$ cat config.mk
export PLATFORM = ihp-sg13g2
export DESIGN_NAME = pipelined_power_shifter
export DESIGN_NICKNAME = d
export VERILOG_FILES = /design/src/rtl/pipelined_power_shifter.sv
export SDC_FILE = /design/constraint.sdc
export NUM_CORES = 1
export LEC_CHECK = 0
export BUFFER_PORTS_ARGS = -buffer_cell sg13g2_buf_2
export CAP_MARGIN = 20
export CELL_PAD_IN_SITES_DETAIL_PLACEMENT = 1
export CELL_PAD_IN_SITES_GLOBAL_PLACEMENT = 1
export CORE_MARGIN = 20
export CORE_UTILIZATION = 35
export DETAILED_ROUTE_END_ITERATION = 12
export PLACE_DENSITY_LB_ADDON = 0.1
export SYNTH_ARGS = -nofsm -noshare
export SYNTH_HDL_FRONTEND = slang
export SYNTH_SLANG_ARGS = --single-unit
$ cat constraint.sdc
create_clock -name clk -period 6.82 [get_ports clk]
set_clock_uncertainty 0.2 [all_clocks]
set_input_delay 2.046 -clock clk [delete_from_list [all_inputs] [get_ports clk]]
set_output_delay 2.046 -clock clk [all_outputs]
set_load 0.02 [all_outputs]
$ cat src/rtl/pipelined_power_shifter.sv
// Pipelined power-of-two scaler for the neuron datapath.
// Multiplies or divides a fixed-point value by 2^power.
module pipelined_power_shifter #(
   parameter int WIDTH  = 32,
   parameter int PWIDTH = 8,
   parameter int ROUND  = 0
) (
   input  logic              clk,
   input  logic              rst,
   input  logic              in_valid,
   output logic              in_ready,
   input  logic [WIDTH-1:0]  base,
   input  logic [PWIDTH-1:0] power,
   input  logic [1:0]        mode,
   output logic              out_valid,
   input  logic              out_ready,
   output logic [WIDTH-1:0]  result,
   output logic              ovf
);

   localparam int AW = (WIDTH > 1) ? $clog2(WIDTH) : 1;
   localparam logic [31:0] WU = WIDTH;

   typedef struct packed {
      logic [WIDTH-1:0]  base;
      logic [PWIDTH-1:0] power;
      logic [1:0]        mode;
   } acc_t;

   typedef struct packed {
      logic [WIDTH-1:0]  base;
      logic [1:0]        mode;
      logic              dir;
      logic [PWIDTH-1:0] mag;
      logic              big;
   } dec_t;

   typedef struct packed {
      logic [WIDTH-1:0] sh;
      logic [1:0]       mode;
      logic             neg;
      logic             ovf;
      logic             rnd;
   } shf_t;

   logic adv;

   logic a_v;
   logic d_v;
   logic s_v;

   acc_t a_q;
   dec_t d_q;
   dec_t d_n;
   shf_t s_q;
   shf_t s_n;

   logic [2*WIDTH-1:0] wide;
   logic [WIDTH-1:0]   ext;
   logic [WIDTH-1:0]   rsh;
   logic [AW-1:0]      ridx;
   logic               sgn;

   logic [WIDTH-1:0]   res_n;

   // One stall signal freezes every rank at once.
   assign adv      = out_ready | ~out_valid;
   assign in_ready = adv;

   // Operand capture: the input ports feed flops only.
   always_ff @(posedge clk or posedge rst) begin
      if (rst) begin
         a_v <= 1'b0;
         a_q <= '0;
      end else if (adv) begin
         a_v        <= in_valid;
         a_q.base   <= base;
         a_q.power  <= power;
         a_q.mode   <= mode;
      end
   end

   // Decode: direction, shift magnitude and out-of-range flag.
   always_comb begin
      d_n      = '0;
      d_n.base = a_q.base;
      d_n.mode = a_q.mode;
      d_n.dir  = a_q.power[PWIDTH-1];
      d_n.mag  = d_n.dir ? -a_q.power : a_q.power;
      d_n.big  = (32'(d_n.mag) >= WU);
   end

   // Decode rank register.
   always_ff @(posedge clk or posedge rst) begin
      if (rst) begin
         d_v <= 1'b0;
         d_q <= '0;
      end else if (adv) begin
         d_v <= a_v;
         d_q <= d_n;
      end
   end

   // Shift: both directions, overflow detect and rounding bit.
   always_comb begin
      s_n      = '0;
      sgn      = d_q.mode[0] & d_q.base[WIDTH-1];
      ext      = {WIDTH{sgn}};
      wide     = {ext, d_q.base} << d_q.mag;
      rsh      = d_q.base >> d_q.mag;
      if (d_q.mode[0]) begin
         rsh = $signed(d_q.base) >>> d_q.mag;
      end
      ridx     = AW'(d_q.mag) - AW'(1);
      s_n.mode = d_q.mode;
      s_n.neg  = d_q.base[WIDTH-1];
      if (d_q.dir) begin
         s_n.sh  = d_q.big ? ext : rsh;
         s_n.rnd = (ROUND != 0) && !d_q.big &&
                   (d_q.mag != '0) && d_q.base[ridx];
      end else begin
         s_n.sh = d_q.big ? '0 : wide[WIDTH-1:0];
         if (d_q.big) begin
            s_n.ovf = |d_q.base;
         end else if (d_q.mode[0]) begin
            s_n.ovf = wide[2*WIDTH-1:WIDTH-1] !=
                      {(WIDTH+1){sgn}};
         end else begin
            s_n.ovf = |wide[2*WIDTH-1:WIDTH];
         end
      end
   end

   // Shift rank register.
   always_ff @(posedge clk or posedge rst) begin
      if (rst) begin
         s_v <= 1'b0;
         s_q <= '0;
      end else if (adv) begin
         s_v <= d_v;
         s_q <= s_n;
      end
   end

   // Round-up add, then clamp when overflow saturation is on.
   always_comb begin
      res_n = s_q.sh + WIDTH'(s_q.rnd);
      if (s_q.ovf && s_q.mode[1]) begin
         if (!s_q.mode[0]) begin
            res_n = '1;
         end else if (s_q.neg) begin
            res_n = {1'b1, {(WIDTH-1){1'b0}}};
         end else begin
            res_n = {1'b0, {(WIDTH-1){1'b1}}};
         end
      end
   end

   // Output rank register; holds while downstream stalls.
   always_ff @(posedge clk or posedge rst) begin
      if (rst) begin
         out_valid <= 1'b0;
         result    <= '0;
         ovf       <= 1'b0;
      end else if (adv) begin
         out_valid <= s_v;
         result    <= res_n;
         ovf       <= s_q.ovf;
      end
   end

endmodule

==> results.tsv <==
stage	metric	value	unit
clock_network	cts hold-fix bufs	0	
clock_network	clk sinks	159	
route	vias per std cell	7.411	
logic_synthesis	Yosys top cell by area	dfrbpq_1	
placement	I/O Buffers	80	
global_routing	vias in the first global route	14361	
logic_synthesis	post-synthesis sequential element count	159	
route	Metal3 WL	37.06	mm
floorplanning	area of the die	95940	um2
clock_network	clock-pin slew on the worst setup and hold paths	30	ps
logic_synthesis	register area share after synthesis	0.3059	
logic_synthesis	Cell variety after synth	37	
critical_path	Max FO, Critical Path	7	
critical_path	Worst Setup Start Kind	input pin	
clock_network	Num CTS Buffers	49	
flow_run	Max-Cap Viols	0	
critical_path	Worst Path Required	4570	ps
critical_path	CP bufs+invs	3	
finish	Layout Nets	1933	
clock_network	CTS tree	built	
route	wire length per cell	42.20	um
critical_path	crit path DAT	2630	ps
critical_path	CP max stage cell	inv_1	
logic_synthesis	Yosys Warn Count	1	
timing	Slew @ Worst Pin	767.4	ps
finish	FF+latch area	7789	um2
timing	relative slew slack	0.6939	
floorplanning	Site Rows	70	
timing	Setup TNS	0	ps
floorplanning	number of I/O pins	81	
timing	min cycle time layout	4874	ps
floorplanning	chip width	309.7	um
critical_path	most frequent CP cell	buf_2	
clock_network	Post-CTS Setup Repair Bufs	0	
clock_network	H-tree Lvls	5	
finish	share of layout cells above drive strength 1	0.07688	
finish	area added between synthesis and finish	6.092	%
placement	post-detail-place hpwl	64.26	mm
logic_synthesis	Mapped Area	25470	um2
timing	final setup fails	0	
timing	part of the cycle the worst path needs	0.7147	
timing	RSZ-0062 raised after global routing	false	
floorplanning	Vert. Die Dim	309.7	um
timing	Fin. Hold Viols	0	
critical_path	crit end category	output pin	
logic_synthesis	Commonest cells post-synth	201 x mux2_1, 193 x nand2_1, 159 x dfrbpq_1	
finish	ANT cells	0	
route	via count	13978	
logic_synthesis	dominant synthesized flop cell	dfrbpq_1	
logic_synthesis	syn_nets	1783	
logic_synthesis	post-synth top area share	0.3059	
global_routing	gr ovfl total	0	
route	initial drt markers	1108	
clock_network	Worst-Skew Late Latency	390	ps
finish	Fillers	5143	
clock_network	clock root buffer	buf_8	
clock_network	CTS max path bufs	3	
timing	Final Max Slew Viols	0	
critical_path	worst r2r src	d_q[3]	
logic_synthesis	Gate Count Post-Synth	1737	
run_status	run status	complete, but fails checks	
logic_synthesis	synthesized area per cell	14.66	um2
critical_path	crit path kind	in -> out	
critical_path	worst-path cell chain	buf_2, nor2b_1, inv_1, buf_2	
clock_network	Post-CTS Resized	0	
route	final antenna-violating net count	0	
route	Metal4 WL	4.555	mm
critical_path	Critical Path Start	out_ready	
critical_path	Worst path top cell family by delay	buffers and inverters	
min_path	Hold Crit Class	reg -> reg	
critical_path	CP max stage delay	210	ps
timing	fmax	0.2052	GHz
global_routing	pin count of the biggest net entering global routing	17	
min_path	hold wc startpoint	s_q[12]	
route	Routed WL	79.59	mm
finish	area occupied by multi-input gates	14880	um2
global_routing	first-pass GRT wire length	114.9	mm
floorplanning	Initial Utilization	0.3574	
route	wl on Metal2	37.79	mm
timing	max-fanout violation count	1	
run_status	failing checks	fanout limit	
logic_synthesis	top post-synthesis cells by area	dfrbpq_1 31%, mux2_1 14%, nand2_1 5.5%, o21ai_1 5.5%, mux4_1 5.4%	
placement	RePlAce Congestion	0.5518	
route	DRC errors left	0	
route	DR pass1 iterations	5	
critical_path	Reg2Reg Setup Slack	3020	ps
global_routing	antenna violations before repair	0	
logic_synthesis	most common cell in the netlist	mux2_1	
floorplanning	Well-Tap Cells	0	
global_routing	GR Util All Layers	0.1062	
floorplanning	core box area	71250	um2
[worst paths after layout]
kind	endpoint	cells past startpoint
worst min-delay path	s_q[12]	2
worst max register to register	s_q[1]	19
worst min register to register	s_q[12]	2
min in group asynchronous	a_q[41]	2
worst max-delay path	in_ready	4
max in group asynchronous	d_q[23]	6
[flip-flops by register name, summed over array words and instances (netlist names)]
name / flops
d_v: 1
out_valid: 1
s_q: 36
result: 32
ovf: 1
d_q: 44
s_v: 1
a_q: 42
a_v: 1
[cell families after synthesis]
logic type                after synthesis  share of synthesized area
xor gates and xnor gates                6                   0.003421
DFF                                   159                     0.3059
buffers and inverters                 286                     0.1099
muxes                                 237                     0.1971
AOI/OAI and AO/OA                     438                     0.1747
and+or+nand+nor                       611                     0.2090
[final cells by class]
type / count / share of cell area
multi-input cells: 1292 / 0.5507
clock buffers: 49 / 0.05568
inverters: 59 / 0.01216
repair buffers: 326 / 0.09295
clock inverters: 1 / 0.0002015
flip-flops and latches: 159 / 0.2883
[metal layers]
metal / global-route usage / vias to the layer above / share of wire
Metal1: - / 6645 / -
Metal2: 0.2486 / 6816 / 0.47
Metal3: 0.1778 / 501 / 0.47
Metal4: 0.005940 / 16 / 0.057
Metal5: 0 / - / 0.0023
[metrics by stage]
stage	setup slack, ps	hold WS [ps]	area [um2]	utilization	instances
finish	1946	80.69	27020	0.3792	1886
CTS	1909	81.78	27020	0.3792	1886
global route	1847	97.46	27020	0.3792	1886
global placement	1986	73.90	25510	0.3580	1836
detailed placement	1911	77.52	25510	0.3580	1836
floorplan	1660	62.25	25470	-	1737
[cells in the final DEF (no fill, tap or decap), types with 3 or more instances in the layout]
master	count
and3_1	8
and2_1	30
inv_2	4
a21o_1	29
and4_1	9
buf_8	33
nor2b_1	17
inv_1	56
nor3_2	4
or2_1	14
nor3_1	35
nand3_1	73
a221oi_1	33
nor4_2	3
mux4_1	36
a22oi_1	103
nor4_1	14
nand2b_1	38
xor2_1	4
dfrbpq_1	159
a21oi_1	118
nand4_1	29
or4_1	7
buf_1	246
nand2_1	193
buf_16	16
nor2_1	115
buf_2	80
mux2_1	201
o21ai_1	154
nand3b_1	16
[worst register-to-register path, delay by kind of cell, from the launching register on]
family                 cells  stage delay (ps)
AO/OA/AOI/OAI              6              800
buffers and inverters      9             1780
flip-flops                 1              260
AND/OR/NAND/NOR            4              630
Power is not shown: default switching activity piles up to over one toggle a cycle in this logic, so the estimate is an artifact.
